**config.mk**
```make
export PLATFORM = ihp-sg13g2
export DESIGN_NAME = led_blink_bank
export DESIGN_NICKNAME = d
export VERILOG_FILES = /design/src/rtl/led_bank_pkg.sv /design/src/rtl/tick_prescaler.sv /design/src/rtl/led_blink_bank.sv
export SDC_FILE = /design/constraint.sdc
export NUM_CORES = 1
export LEC_CHECK = 0
export ABC_AREA = 1
export BUFFER_PORTS_ARGS = -buffer_cell sg13g2_buf_1
export CAP_MARGIN = 15
export CORE_AREA = 20 20 159 162
export CTS_BUF_LIST = sg13g2_buf_16
export DETAILED_ROUTE_END_ITERATION = 7
export DIE_AREA = 0 0 179 182
export PLACE_DENSITY = 0.68
export RECOVER_POWER = 100
export SYNTH_ARGS = -nofsm -noshare
export SYNTH_HDL_FRONTEND = slang
export SYNTH_HIERARCHICAL = 1
export SYNTH_SLANG_ARGS = --single-unit
```
**constraint.sdc**
```tcl
create_clock -name fpga_CLK -period 2.15 [get_ports fpga_CLK]
set_clock_uncertainty 0.15 [all_clocks]
set_input_delay 0.43 -clock fpga_CLK [delete_from_list [all_inputs] [get_ports fpga_CLK]]
set_output_delay 0.43 -clock fpga_CLK [all_outputs]
set_load 0.01 [all_outputs]
```
**src/rtl/led_bank_pkg.sv**
```systemverilog
// Shared types and helpers for the LED driver bank: channel modes, burst
// sequencer states and the counter-width helper.
package led_bank_pkg;

  typedef enum logic [1:0] {
    MODE_OFF   = 2'd0,
    MODE_ON    = 2'd1,
    MODE_BLINK = 2'd2,
    MODE_BURST = 2'd3
  } mode_t;

  typedef enum logic [1:0] {
    B_ON    = 2'd0,
    B_OFF   = 2'd1,
    B_PAUSE = 2'd2
  } burst_state_t;

  // Width for a counter that must reach (largest of a, b, c) - 1; never below 1 bit.
  function automatic int clog2_max(input int a, input int b, input int c);
    int m;
    m = a;
    if (b > m) m = b;
    if (c > m) m = c;
    return (m < 2) ? 1 : $clog2(m);
  endfunction

endpackage

```
**src/rtl/tick_prescaler.sv**
```systemverilog
// Free-running clock divider producing a single-cycle tick every DIV enabled
// cycles; the count freezes while enable_i is low.
module tick_prescaler #(
  parameter int DIV = 50_000
) (
  input  logic fpga_CLK,
  input  logic fpga_NRST,
  input  logic enable_i,
  output logic tick_o
);

  if (DIV < 2) begin : g_div_chk
    $error("tick_prescaler: DIV must be at least 2");
  end

  localparam int DW = (DIV < 2) ? 1 : $clog2(DIV);
  localparam logic [DW-1:0] DIV_TERM = DW'(DIV - 1);

  logic [DW-1:0] div_cnt;

  // Combinational so the tick lines up with the wrap edge of div_cnt.
  assign tick_o = enable_i && (div_cnt == DIV_TERM);

  always_ff @(posedge fpga_CLK or negedge fpga_NRST) begin
    if (!fpga_NRST) begin
      div_cnt <= '0;
    end else if (enable_i) begin
      div_cnt <= tick_o ? '0 : div_cnt + 1'b1;
    end
  end

endmodule

```
**src/rtl/led_blink_bank.sv**
```systemverilog
// Bank of N_CH LED drivers (OFF / ON / BLINK / BURST) stepped by one shared
// prescaler tick; each channel restarts its pattern whenever its mode changes.
module led_blink_bank
  import led_bank_pkg::*;
#(
  parameter int CLK_FREQ    = 50_000_000,
  parameter int TICK_FREQ   = 1000,
  parameter int N_CH        = 4,
  parameter int HALF_PERIOD = 500,
  parameter int PULSE_LEN   = 100,
  parameter int PAUSE_LEN   = 1000,
  parameter int BURST_LEN   = 3
) (
  input  logic              fpga_CLK,
  input  logic              fpga_NRST,
  input  logic              enable_i,
  input  logic [2*N_CH-1:0] mode_i,
  output logic              tick_o,
  output logic [N_CH-1:0]   led_o
);

  localparam int DIV  = CLK_FREQ / TICK_FREQ;
  localparam int PH_W = clog2_max(HALF_PERIOD, PULSE_LEN, PAUSE_LEN);
  localparam int PC_W = $clog2(BURST_LEN + 1);

  localparam logic [PH_W-1:0] HP_TERM    = PH_W'(HALF_PERIOD - 1);
  localparam logic [PH_W-1:0] PULSE_TERM = PH_W'(PULSE_LEN - 1);
  localparam logic [PH_W-1:0] PAUSE_TERM = PH_W'(PAUSE_LEN - 1);
  localparam logic [PC_W-1:0] BURST_TERM = PC_W'(BURST_LEN);

  if (DIV < 2 || HALF_PERIOD < 1 || PULSE_LEN < 1 || PAUSE_LEN < 1 || BURST_LEN < 1) begin : g_param_chk
    $error("led_blink_bank: DIV must be >= 2 and every length parameter >= 1");
  end

  logic tick;

  tick_prescaler #(
    .DIV (DIV)
  ) u_prescaler (
    .fpga_CLK  (fpga_CLK),
    .fpga_NRST (fpga_NRST),
    .enable_i  (enable_i),
    .tick_o    (tick)
  );

  assign tick_o = tick;

  for (genvar c = 0; c < N_CH; c++) begin : g_ch
    mode_t             mode_q;
    mode_t             mode_nx;
    burst_state_t      bstate;
    logic [PH_W-1:0]   phase_cnt;
    logic [PC_W-1:0]   pulse_cnt;
    logic              led_q;

    assign mode_nx  = mode_t'(mode_i[2*c +: 2]);
    assign led_o[c] = led_q;

    always_ff @(posedge fpga_CLK or negedge fpga_NRST) begin
      if (!fpga_NRST) begin
        mode_q    <= MODE_OFF;
        bstate    <= B_ON;
        phase_cnt <= '0;
        pulse_cnt <= '0;
        led_q     <= 1'b0;
      end else if (mode_nx != mode_q) begin
        // Entry wins over a coincident tick so every pattern starts from a clean phase.
        mode_q    <= mode_nx;
        bstate    <= B_ON;
        phase_cnt <= '0;
        pulse_cnt <= '0;
        led_q     <= (mode_nx != MODE_OFF);
      end else if (tick) begin
        case (mode_q)
          MODE_OFF: led_q <= 1'b0;
          MODE_ON:  led_q <= 1'b1;
          MODE_BLINK: begin
            if (phase_cnt == HP_TERM) begin
              phase_cnt <= '0;
              led_q     <= ~led_q;
            end else begin
              phase_cnt <= phase_cnt + 1'b1;
            end
          end
          MODE_BURST: begin
            case (bstate)
              B_ON: begin
                if (phase_cnt == PULSE_TERM) begin
                  phase_cnt <= '0;
                  pulse_cnt <= pulse_cnt + 1'b1;
                  bstate    <= B_OFF;
                  led_q     <= 1'b0;
                end else begin
                  phase_cnt <= phase_cnt + 1'b1;
                end
              end
              B_OFF: begin
                if (phase_cnt == PULSE_TERM) begin
                  phase_cnt <= '0;
                  if (pulse_cnt == BURST_TERM) begin
                    pulse_cnt <= '0;
                    bstate    <= B_PAUSE;
                  end else begin
                    bstate    <= B_ON;
                    led_q     <= 1'b1;
                  end
                end else begin
                  phase_cnt <= phase_cnt + 1'b1;
                end
              end
              B_PAUSE: begin
                if (phase_cnt == PAUSE_TERM) begin
                  phase_cnt <= '0;
                  bstate    <= B_ON;
                  led_q     <= 1'b1;
                end else begin
                  phase_cnt <= phase_cnt + 1'b1;
                end
              end
              default: begin
                phase_cnt <= '0;
                pulse_cnt <= '0;
                bstate    <= B_ON;
                led_q     <= 1'b1;
              end
            endcase
          end
          default: led_q <= 1'b0;
        endcase
      end
    end
  end

endmodule

```
After elaboration in Yosys (flattened, before gate mapping)

Index checks and enable logic that the tools add are counted.

$add $sub $neg: 9
$mul: 0
Div/mod/pow operators: 0
$lt $le $gt $ge: 0
Equality and inequality tests: 81
Shift-type cells: 0
Mux-type cells: 125
Bitwise operators: 4
Reductions and logical operators: 45

Operator list:

| cell                                           | count |
|---|---|
| 2-to-1 mux 10 bit                              | 20 |
| case mux 10 bit (2 select lines)               | 8 |
| 2-to-1 mux 2 bit                               | 52 |
| != test 4 bit, second input constant           | 16 |
| != test 3 bit, second input constant           | 20 |
| case mux 2 bit (3 select lines)                | 8 |
| AND reduction 6 bit                            | 8 |
| adder 10 x 1 -> 10 bit, second input constant  | 4 |
| == test 10 bit, second input constant          | 4 |
| == test 10 x 7 -> 1 bit, second input constant | 4 |
| == test 10 x 9 -> 1 bit, second input constant | 4 |
| == test 2 bit, second input constant           | 16 |
| 2-to-1 mux 1 bit                               | 28 |
| nonzero test 2 bit                             | 12 |
| AND reduction 5 bit                            | 4 |
| adder 16 x 1 -> 16 bit, second input constant  | 1 |
| == test 16 bit, second input constant          | 1 |
| == test 2 x 1 -> 1 bit, second input constant  | 8 |
| zero test 2 bit                                | 8 |
| 2-to-1 mux 16 bit                              | 1 |
| case mux 1 bit (4 select lines)                | 4 |
| case mux 1 bit (3 select lines)                | 4 |
| nonzero test 3 bit                             | 4 |
| adder 2 x 1 -> 2 bit, second input constant    | 4 |
| 6 further kinds                                | 21 |

Register bits: 84
Bits in latches: 0
Bits in writable memories: 0
ROM bits: 0
Bits of input ports: 11
Output and inout bits: 5
Logic and storage cells: 285
Memories: 0

Longest topological paths before layout

Gate-level depths: netlist of the first run.

Depth after elaboration: 7
Mapped depth: 15
Depth with buffers taken out: 14

By module

The synthesis of the first run kept the hierarchy.

Modules (own cells, without submodules):

| module         | times used | cells each | area each (um^2) | seq. area each (um^2) |
|---|---|---|---|---|
| led_blink_bank | 1          | 630        | 7992.2           | 3331.2 |
| tick_prescaler | 1          | 87         | 1433.4           | 783.8 |

Least setup slack after synthesis of the first run

OpenSTA, ideal clock, no wires.

Path type: input -> register
Start: input enable_i
End: register g_ch[0].pulse_cnt[1]
Library setup time: 0.119 ns
Arrival time: 1.544 ns
Data required time: 1.881 ns
Slack: 0.337 ns
Cell stages on the path: 11
Buffers on the path: 1
Cell sequence: nand4_1 -> nor4_1 -> nand2_1 -> inv_1 -> buf_4 -> inv_1 -> o21ai_1 -> nand2_1 -> nor3_1 -> nand2b_1 -> nand2_1

Longest elaborated chain between the ends: 3

RTL lines:

| element                              | line                 | text |
|---|---|---|
| from (decl)                          | led_blink_bank.sv:16 | `input logic enable_i,` |
| logical AND 1 bit                    | tick_prescaler.sv:22 | `assign tick_o = enable_i && (div_cnt == DIV_TERM);` |
| net tick_o                           | led_blink_bank.sv:18 | `output logic tick_o,` |
| nonzero test 2 bit (no source line)  | --                   |  |
| AND reduction 6 bit (no source line) | --                   |  |
| to (signal assigned)                 | led_blink_bank.sv:90 | `pulse_cnt <= pulse_cnt + 1'b1;` |
| to (decl)                            | led_blink_bank.sv:53 | `logic [PC_W-1:0] pulse_cnt;` |

The timed path passes the listed nets, and every way through them passes these cells.
A chain may end at the register's enable or synchronous reset.

Worst setup path in the final report of the first run

Start: register u_prescaler.div_cnt[2]
End: output tick_o

Longest elaborated chain between the ends: 2

RTL lines:

| element                | line                 | text |
|---|---|---|
| from (decl)            | tick_prescaler.sv:19 | `logic [DW-1:0] div_cnt;` |
| from (signal assigned) | tick_prescaler.sv:28 | `div_cnt <= tick_o ? '0 : div_cnt + 1'b1;` |
| == test 16 bit         | tick_prescaler.sv:22 |  |
| logical AND 1 bit      | tick_prescaler.sv:22 |  |
| to (decl)              | led_blink_bank.sv:18 |  |

Every way passes these cells.

==> flow_summary.json, run 1 <==
{
  "status": "finished, violations left",
  "violations": "fanout limit",
  "place.gp.congestion": 0.478,
  "hold_path_class": "flip-flop to flip-flop",
  "drive_gt1_share_pct": 4.82,
  "ys_top_cells_by_area": "dfrbpq_1 (44%), nand2_1 (12%), nor2_1 (7.9%)",
  "intPower_mw": 3.61,
  "timing.fmax_mhz": 529,
  "synth_nets": 728,
  "cts_num_sinks": 84,
  "syn_inst": 717,
  "rows": 36,
  "synth_cell_type_count": 29,
  "ir_drop_mv": 17.1,
  "die-area_mm2": 0.0326,
  "drt_iter0_drc": 278,
  "sw_frac_of_total_pct": 18.6,
  "clk_pin_slew_ns": 0.02,
  "synth_compound_area_share_pct": 8.18,
  "crit_fanout": 6,
  "timing.final.crit_share_pct": 87.9,
  "synthXorXnorAreaFrac_pct": 4.16,
  "tritoncts": "built",
  "hold_viol": 0,
  "insertion_delay_ns": 0.21,
  "cts_buffers": 17,
  "leakage_nw": 581,
  "cts_resized": 0,
  "grt_setup_unrepaired": "no",
  "grt.total_usage_pct": 6.34,
  "setup_violations": 0,
  "hold_buffers": 0,
  "drt_wl_total_um": 14600,
  "p_sw_mw": 0.828,
  "grt_pass1_wl_um": 25000,
  "hpwl_um": 11400,
  "grt_overflow": 0,
  "port_buffers": 15,
  "required_ns": 1.57,
  "drc": 0,
  "post-synth-top-area-fraction_pct": 43.7,
  "wire_per_inst_um": 19.1,
  "muxShareOfSynthArea_pct": 0,
  "die_h_um": 182,
  "grt_max_degree": 17,
  "ys_seq_area_share_pct": 43.7,
  "nWellTaps": 0,
  "layout_common_cells": "nand2_1 (161), nor2_1 (104), inv_1 (90)",
  "seqPwrFrac_pct": 54.0,
  "final_nets": 768,
  "seqCellArea_mm2": 0.00412,
  "ant_nets": 0,
  "setup-tns-final_ns": 0,
  "num_vias": 4609,
  "critPathArrivalTime_ns": 1.31,
  "critPathKind": "flip-flop to output port",
  "viasPerCell": 6.01,
  "report.final.slew_viol_count": 0,
  "ioPinCount": 16,
  "htreeDepth": 4,
  "antenna_found_initial": 0,
  "cts-root-buf": "buf_16",
  "synth_ff_type": "dfrbpq_1",
  "n_antenna_cell": 0,
  "syn_area_mm2": 0.00943,
  "synth_seq_cells": 84,
  "layout_commonest_cell": "nand2_1",
  "synth-simple-area-share_pct": 36.6,
  "yosysWarnings": 4,
  "p_per_area_mw_per_mm2": 431,
  "post-route-min-period_ns": 1.89,
  "slew_headroom_pct": 86.5,
  "grt_pass1_vias": 4585,
  "initial_core_util_pct": 49.9,
  "multiInputGateArea_mm2": 0.00458,
  "yosys.area.top_type": "dfrbpq_1",
  "startpoint_type": "flip-flop",
  "drv_fanout": 1,
  "worst_slew_pin_slew_ns": 0.338,
  "cts_setup_buffers": 0,
  "coreArea_mm2": 0.0189,
  "clockBufferDepth": 2,
  "drtPass1Iterations": 4,
  "area_delta_synth_final_pct": 9.43,
  "synth_comb_area_leader": "simple AND/OR/NAND/NOR gates",
  "p_clk_share_pct": 37.6,
  "die_x_um": 179,
  "fill_cells": 1069,
  "power_frac_comb_pct": 8.4,
  "syn-mean-instance-area_um2": 13.1,
  "holdWs_ns": 0.134,
  "endpoint_kind": "output port",
  "maxCapViolCount": 0
}
[cell type report]
cell class	instances	share of cell area [%]
clock inverters	12	0.633
inverters	80	4.33
clock buffers	17	7.48
repair buffers	46	3.24
multi-input cells	528	44.4
flip-flops and latches	84	39.9
[flip-flops by register name, indices dropped and copies added (netlist names)]
register and flops:
g_ch.led_q 4, g_ch.mode_q 8, g_ch.bstate 8, u_prescaler/div_cnt 16, g_ch.phase_cnt 40, g_ch.pulse_cnt 8
[synth_stat cells (all sizes together) (7+ instances only)]
master,number
dfrbpq,84
nand4,14
o21ai,23
nand2b,15
nand3,59
nor3,30
nor2b,12
a21oi,53
inv,80
nor2,109
xnor2,22
buf,25
nand2,167
a22oi,7
nor4,7
[routing by layer]
layer   wire length (µm)  GRT usage, %  part of all wire, %  up-vias
Metal1                 -             -                    -     2471
Metal2              7840          15.6                   54     2031
Metal3              6370          10.3                   44      107
Metal4               409        0.0545                  2.8        0
Metal5                 0             0                    0        -
[worst paths after layout]
check,from,end,slack [ns],cells after the start
setup reg to reg,u_prescaler/div_cnt[2],g_ch[0].phase_cnt[8],0.28,15
hold / removal,u_prescaler/div_cnt[3],u_prescaler/div_cnt[3],0.13,2
hold reg to reg,u_prescaler/div_cnt[3],u_prescaler/div_cnt[3],0.13,2
max in group asynchronous,fpga_NRST,g_ch[2].phase_cnt[3],0.95,3
setup / recovery,u_prescaler/div_cnt[2],tick_o,0.26,8
min in group asynchronous,fpga_NRST,g_ch[3].phase_cnt[4],0.35,1
[metrics by stage]
stage	util, %	worst slack [ns]	total power, mW	std cells	cell area (µm²)
after floorplan	-	0.337	2.69	717	9430
after global placement	50.4	0.218	2.78	738	9510
after detailed placement	50.4	0.203	2.79	738	9510
after CTS	54.8	0.224	4.48	767	10300
after global routing	54.6	0.0698	4.61	767	10300
final	54.6	0.260	4.44	767	10300
[power groups by stage]
stage	logic (mW)	registers, mW	clock network [mW]
floorplan	0.293	2.40	0
global placement	0.366	2.41	0
detailed placement	0.377	2.42	0
CTS	0.379	2.40	1.70
global route	0.431	2.41	1.77
finish	0.375	2.40	1.67
[critical path, cell delays in order, from the launching register on]
cell	delay, ns
dfrbpq_1	0.20
nand2_1	0.09
nor2_2	0.11
inv_1	0.07
nor4_1	0.15
nand2_1	0.09
inv_1	0.06
buf_1	0.17
buf_1	0.15
[logic make-up (layout without fill, tap and decap cells)]
group	count (synthesis)	count (layout)
simple gates	418	418
compound gates	83	83
buf+inv	105	155
flops	84	84
xor+xnor	27	27
Power figures use the tool's default switching activity.
==> run 2, diff against run 1 <==
Settings changed: ABC_AREA 1 to unset, CORE_AREA 20 20 159 162 to 20 20 163 166, DIE_AREA 0 0 179 182 to 0 0 183 186.
==> flow_summary.json, run 2 <==
{
  "status": "finished, violations left",
  "violations": "fanout limit",
  "antenna_found_initial": 0,
  "drt_iter0_drc": 322,
  "coreArea_mm2": 0.0199,
  "holdPathStages": 1,
  "area_delta_synth_final_pct": 7.24,
  "grt_pass1_vias": 4960,
  "layout_common_cells": "dfrbpq_1 (84), buf_1 (61), nand2_1 (53), nor2_1 (53)",
  "final_cells": 722,
  "drv_fanout": 1,
  "drtPass1Iterations": 4,
  "grt_max_degree": 17,
  "cts_num_sinks": 84,
  "largest_register_ff_count": 40,
  "maxCapViolCount": 0,
  "clockBufferDepth": 2,
  "nWellTaps": 0,
  "hold_path_class": "flip-flop to flip-flop",
  "ys_top_cells_by_area": "dfrbpq_1 (41%), o21ai_1 (4.3%), nand4_1 (4.2%)",
  "power_mw": 4.26,
  "ioPinCount": 16,
  "n_antenna_cell": 0,
  "endpoint_kind": "flip-flop",
  "place.gp.congestion": 0.465,
  "port_buffers": 15,
  "worst_slew_pin_slew_ns": 0.476,
  "hold_buffers": 0,
  "required_ns": 2.08,
  "drt_wl_total_um": 17100,
  "regMostFlops": "g_ch.phase_cnt",
  "p_per_area_mw_per_mm2": 394,
  "leakage_nw": 620,
  "rows": 37,
  "cts-root-buf": "buf_16",
  "synth.most_common_cell": "dfrbpq_1",
  "biggestRegsByFlops": "g_ch.phase_cnt (40), u_prescaler/div_cnt (16)",
  "insertion_delay_ns": 0.22,
  "cts_buffers": 17,
  "startpoint_type": "input port",
  "setup-tns-final_ns": 0,
  "yosysWarnings": 4,
  "setup_violations": 0,
  "yosys.area.top_type": "dfrbpq_1",
  "layout_setup_ws_ns": 0.204,
  "ys_seq_area_share_pct": 40.8,
  "ant_nets": 0,
  "place_ws_ns": 0.00967,
  "num_vias": 4982,
  "clk_pin_slew_ns": 0.02,
  "grt_pass1_wl_um": 29000,
  "die-area_mm2": 0.0340,
  "syn-mean-instance-area_um2": 14.5,
  "drive_gt1_share_pct": 3.88,
  "report.final.slew_viol_count": 0,
  "final_nets": 723,
  "synth_common_cells": "dfrbpq_1 (84), nand2_1 (53), nor2_1 (53), o21ai_1 (48), a21oi_1 (44)",
  "initial_core_util_pct": 50.6,
  "ir_drop_mv": 7.37,
  "hold_viol": 0,
  "cts_resized": 0,
  "crit_fanout": 8,
  "reg2reg_depth": 10,
  "synth_cell_type_count": 32,
  "post-route-min-period_ns": 1.95,
  "drc": 0,
  "syn_area_mm2": 0.0101,
  "viasPerCell": 6.90,
  "grt_setup_unrepaired": "no",
  "placedCellCount": 693,
  "route.metal4.wl_um": 622,
  "wl_metal2_um": 9220,
  "htreeDepth": 4,
  "cts_setup_buffers": 0,
  "tritoncts": "built",
  "grt.total_usage_pct": 7.10,
  "layout_commonest_cell": "dfrbpq_1",
  "die_h_um": 186,
  "grt_overflow": 0,
  "die_x_um": 183,
  "critPathArrivalTime_ns": 1.88,
  "utilization_pct": 54.2,
  "timing.fmax_mhz": 514,
  "synth_ff_type": "dfrbpq_1",
  "timing.final.crit_share_pct": 90.5,
  "synth_seq_cells": 84,
  "synth_nets": 704,
  "route.metal3.wl_um": 7250,
  "syn_inst": 693,
  "wire_per_inst_um": 23.7,
  "slew_headroom_pct": 81.0,
  "post-synth-top-area-fraction_pct": 40.8,
  "hpwl_um": 12900,
  "critPathKind": "input port to flip-flop"
}
[run 2: cell families after synthesis]
group,share of synthesized area [%]
buffers and inverters,7.27
AO/OA/AOI/OAI,13.0
flip-flops,40.8
AND/OR/NAND/NOR,33.0
multiplexers,1.44
XOR/XNOR,4.46
[run 2: area by class of cell]
cell class	count	area [µm²]
Sequential cell	84	4120
Clock inverter	12	65.3
Inverter	36	196
Multi-Input combinational cell	512	5220
Fill cell	1121	9130
Timing Repair Buffer	61	443
Clock buffer	17	771
[run 2: final timing paths]
check | endpoint | slack [ns] | start
setup / recovery | g_ch[3].phase_cnt[7] | 0.20 | enable_i
hold / removal | u_prescaler/div_cnt[2] | 0.13 | u_prescaler/div_cnt[2]
setup reg to reg | g_ch[3].phase_cnt[7] | 0.24 | u_prescaler/div_cnt[8]
hold reg to reg | u_prescaler/div_cnt[2] | 0.13 | u_prescaler/div_cnt[2]
max in group asynchronous | g_ch[2].phase_cnt[6] | 0.92 | fpga_NRST
min in group asynchronous | g_ch[3].phase_cnt[9] | 0.43 | fpga_NRST
[run 2: metrics by stage]
stage | hold slack [ns] | area, µm²
finish | 0.127 | 10800
global route | 0.137 | 10800
CTS | 0.132 | 10800
detailed placement | 0.125 | 9990
global placement | 0.122 | 9990
floorplan | 0.110 | 10100
[run 2: power breakdown]
part	switching, mW	total [mW]	internal [mW]
logic	0.163	0.275	0.112
clock network	0.520	1.68	1.16
registers	0.0710	2.31	2.24
total	0.754	4.26	3.51
[run 2: critical path, cell delays in order]
cell	delay (ns)
buf_1	0.06
nand4_1	0.15
nor2_1	0.11
and4_1	0.29
buf_1	0.15
nand3b_1	0.10
a21oi_2	0.14
buf_1	0.14
nor2_1	0.10
nand3_1	0.11
a22oi_1	0.11
[run 2: layer usage]
layer | global-route usage (%) | vias to the layer above | part of all wire (%)
Metal5 | 0 | - | 0
Metal3 | 10.5 | 108 | 42
Metal2 | 18.8 | 2304 | 54
Metal4 | 0.202 | 0 | 3.6
Metal1 | - | 2570 | -
==> run 3, diff against run 2 <==
Settings changed: MAX_ROUTING_LAYER set to Metal4.
==> flow_summary.json, run 3 (synthesis results as in run 2) <==
{
  "die_x_um": 183,
  "ioPinCount": 16,
  "htreeDepth": 4,
  "initial_core_util_pct": 50.6,
  "biggestRegsByFlops": "g_ch.phase_cnt (40), u_prescaler/div_cnt (16)",
  "rows": 37,
  "timing.final.crit_share_pct": 90.0,
  "holdPathStages": 1,
  "hold_buffers": 0,
  "worst_path_max_delay_cell": "and4_1",
  "worst-r2r-setup-slack_ns": 0.25,
  "place.gp.congestion": 0.569,
  "worst_slew_pin_slew_ns": 0.491,
  "area_delta_synth_final_pct": 7.24,
  "wire_per_inst_um": 23.8,
  "final_cells": 722,
  "drive_gt1_share_pct": 3.88,
  "ir_drop_mv": 7.37,
  "layout_commonest_cell": "dfrbpq_1",
  "antenna_found_initial": 0,
  "required_ns": 2.09,
  "hold_path_class": "flip-flop to flip-flop",
  "layout_common_cells": "dfrbpq_1 (84), buf_1 (61), nand2_1 (53), nor2_1 (53)",
  "viasPerCell": 6.86,
  "grt_setup_unrepaired": "no",
  "leakage_nw": 620,
  "critPathMaxStageDelay_ns": 0.29,
  "setup_violations": 0,
  "critPathBufInv": 2,
  "worstHoldStart": "u_prescaler/div_cnt[2]",
  "crit_path_cell_trace": "buf_1 > nand4_1 > nor2_1 > and4_1 > nand3b_1 > a21oi_1 > buf_1 > nor2_1 > nand4_1 > nand3_1",
  "r2r_end": "g_ch[0].phase_cnt[5]",
  "drt_iter0_drc": 295,
  "final_nets": 723,
  "grt_max_degree": 17,
  "layout_setup_ws_ns": 0.216,
  "critPathKind": "input port to flip-flop",
  "drc": 0,
  "setup-tns-final_ns": 0,
  "timing.fmax_mhz": 517,
  "insertion_delay_ns": 0.22,
  "reg2reg_depth": 9,
  "utilization_pct": 54.2,
  "hold_viol": 0,
  "crit_fanout": 8,
  "post-route-min-period_ns": 1.93,
  "nWellTaps": 0,
  "hold_path_end": "u_prescaler/div_cnt[2]",
  "report.final.slew_viol_count": 0,
  "hpwl_um": 12900,
  "num_vias": 4956,
  "cts_buffers": 17,
  "regMostFlops": "g_ch.phase_cnt",
  "critPathArrivalTime_ns": 1.87,
  "grt.total_usage_pct": 9.89,
  "cts_setup_buffers": 0,
  "drtPass1Iterations": 4,
  "endpoint_kind": "flip-flop",
  "placedCellCount": 693,
  "grt_pass1_wl_um": 29000,
  "ant_nets": 0,
  "cts_resized": 0,
  "fill_cells": 1121,
  "startpoint_type": "input port",
  "status": "finished, violations left",
  "cts_num_sinks": 84,
  "place_ws_ns": 0.00967,
  "drv_fanout": 1,
  "die_h_um": 186,
  "clk_pin_slew_ns": 0.02,
  "violations": "fanout limit",
  "clockBufferDepth": 2,
  "maxCapViolCount": 0,
  "grt_overflow": 0,
  "grt_pass1_vias": 4986,
  "die-area_mm2": 0.0340,
  "tritoncts": "built",
  "crit_family": "simple AND/OR/NAND/NOR gates",
  "port_buffers": 15,
  "n_antenna_cell": 0,
  "slew_headroom_pct": 80.4,
  "largest_register_ff_count": 40,
  "coreArea_mm2": 0.0199,
  "drt_wl_total_um": 17200,
  "r2r_start": "u_prescaler/div_cnt[8]",
  "cts-root-buf": "buf_16",
  "p_per_area_mw_per_mm2": 394
}
-- run 3: cell counts in the layout (fill, tap and decap cells not counted) --
No cell type changed its count.
-- run 3: stage by stage --
stage               area (µm²)  hold WS [ns]  power [mW]
floorplan                10100         0.110        2.52
global placement          9990         0.122        2.60
detailed placement        9990         0.125        2.61
CTS                      10800         0.132        4.29
global route             10800         0.137        4.40
finish                   10800         0.127        4.26
-- run 3: cell type report --
| class | instances | area, µm² | area share [%] |
|---|---|---|---|
| timing repair buffer | 61 | 443 | 4.10 |
| inverter | 36 | 196 | 1.81 |
| clock buffer | 17 | 771 | 7.13 |
| sequential | 84 | 4120 | 38.1 |
| multi-input combinational | 512 | 5220 | 48.3 |
| clock inverter | 12 | 65.3 | 0.604 |
-- run 3: how the worst max path moves through the flow --
stage	start	endpoint	slack [ns]	depth (start not counted)
3_3_place_gp	enable_i	g_ch[3].phase_cnt[7]	0.06	11
4_1_cts	enable_i	g_ch[3].phase_cnt[7]	0.23	11
6_report	enable_i	g_ch[0].phase_cnt[5]	0.22	10
3_5_place_dp	enable_i	g_ch[3].phase_cnt[4]	0.01	11
5_1_grt	enable_i	g_ch[0].phase_cnt[5]	0.05	10
2_1_floorplan	enable_i	g_ch[2].phase_cnt[2]	0.02	11
-- run 3: where the power goes --
part | total (mW) | internal [mW] | switching (mW)
clock | 1.67 | 1.16 | 0.515
combinational | 0.275 | 0.112 | 0.163
sequential | 2.31 | 2.24 | 0.0725
total | 4.26 | 3.51 | 0.751
-- run 3: layer usage --
layer   wire length, µm  GRT usage, %
Metal2             9440          18.9
Metal3             7230          10.4
Metal4              482         0.202
Metal5                0             -
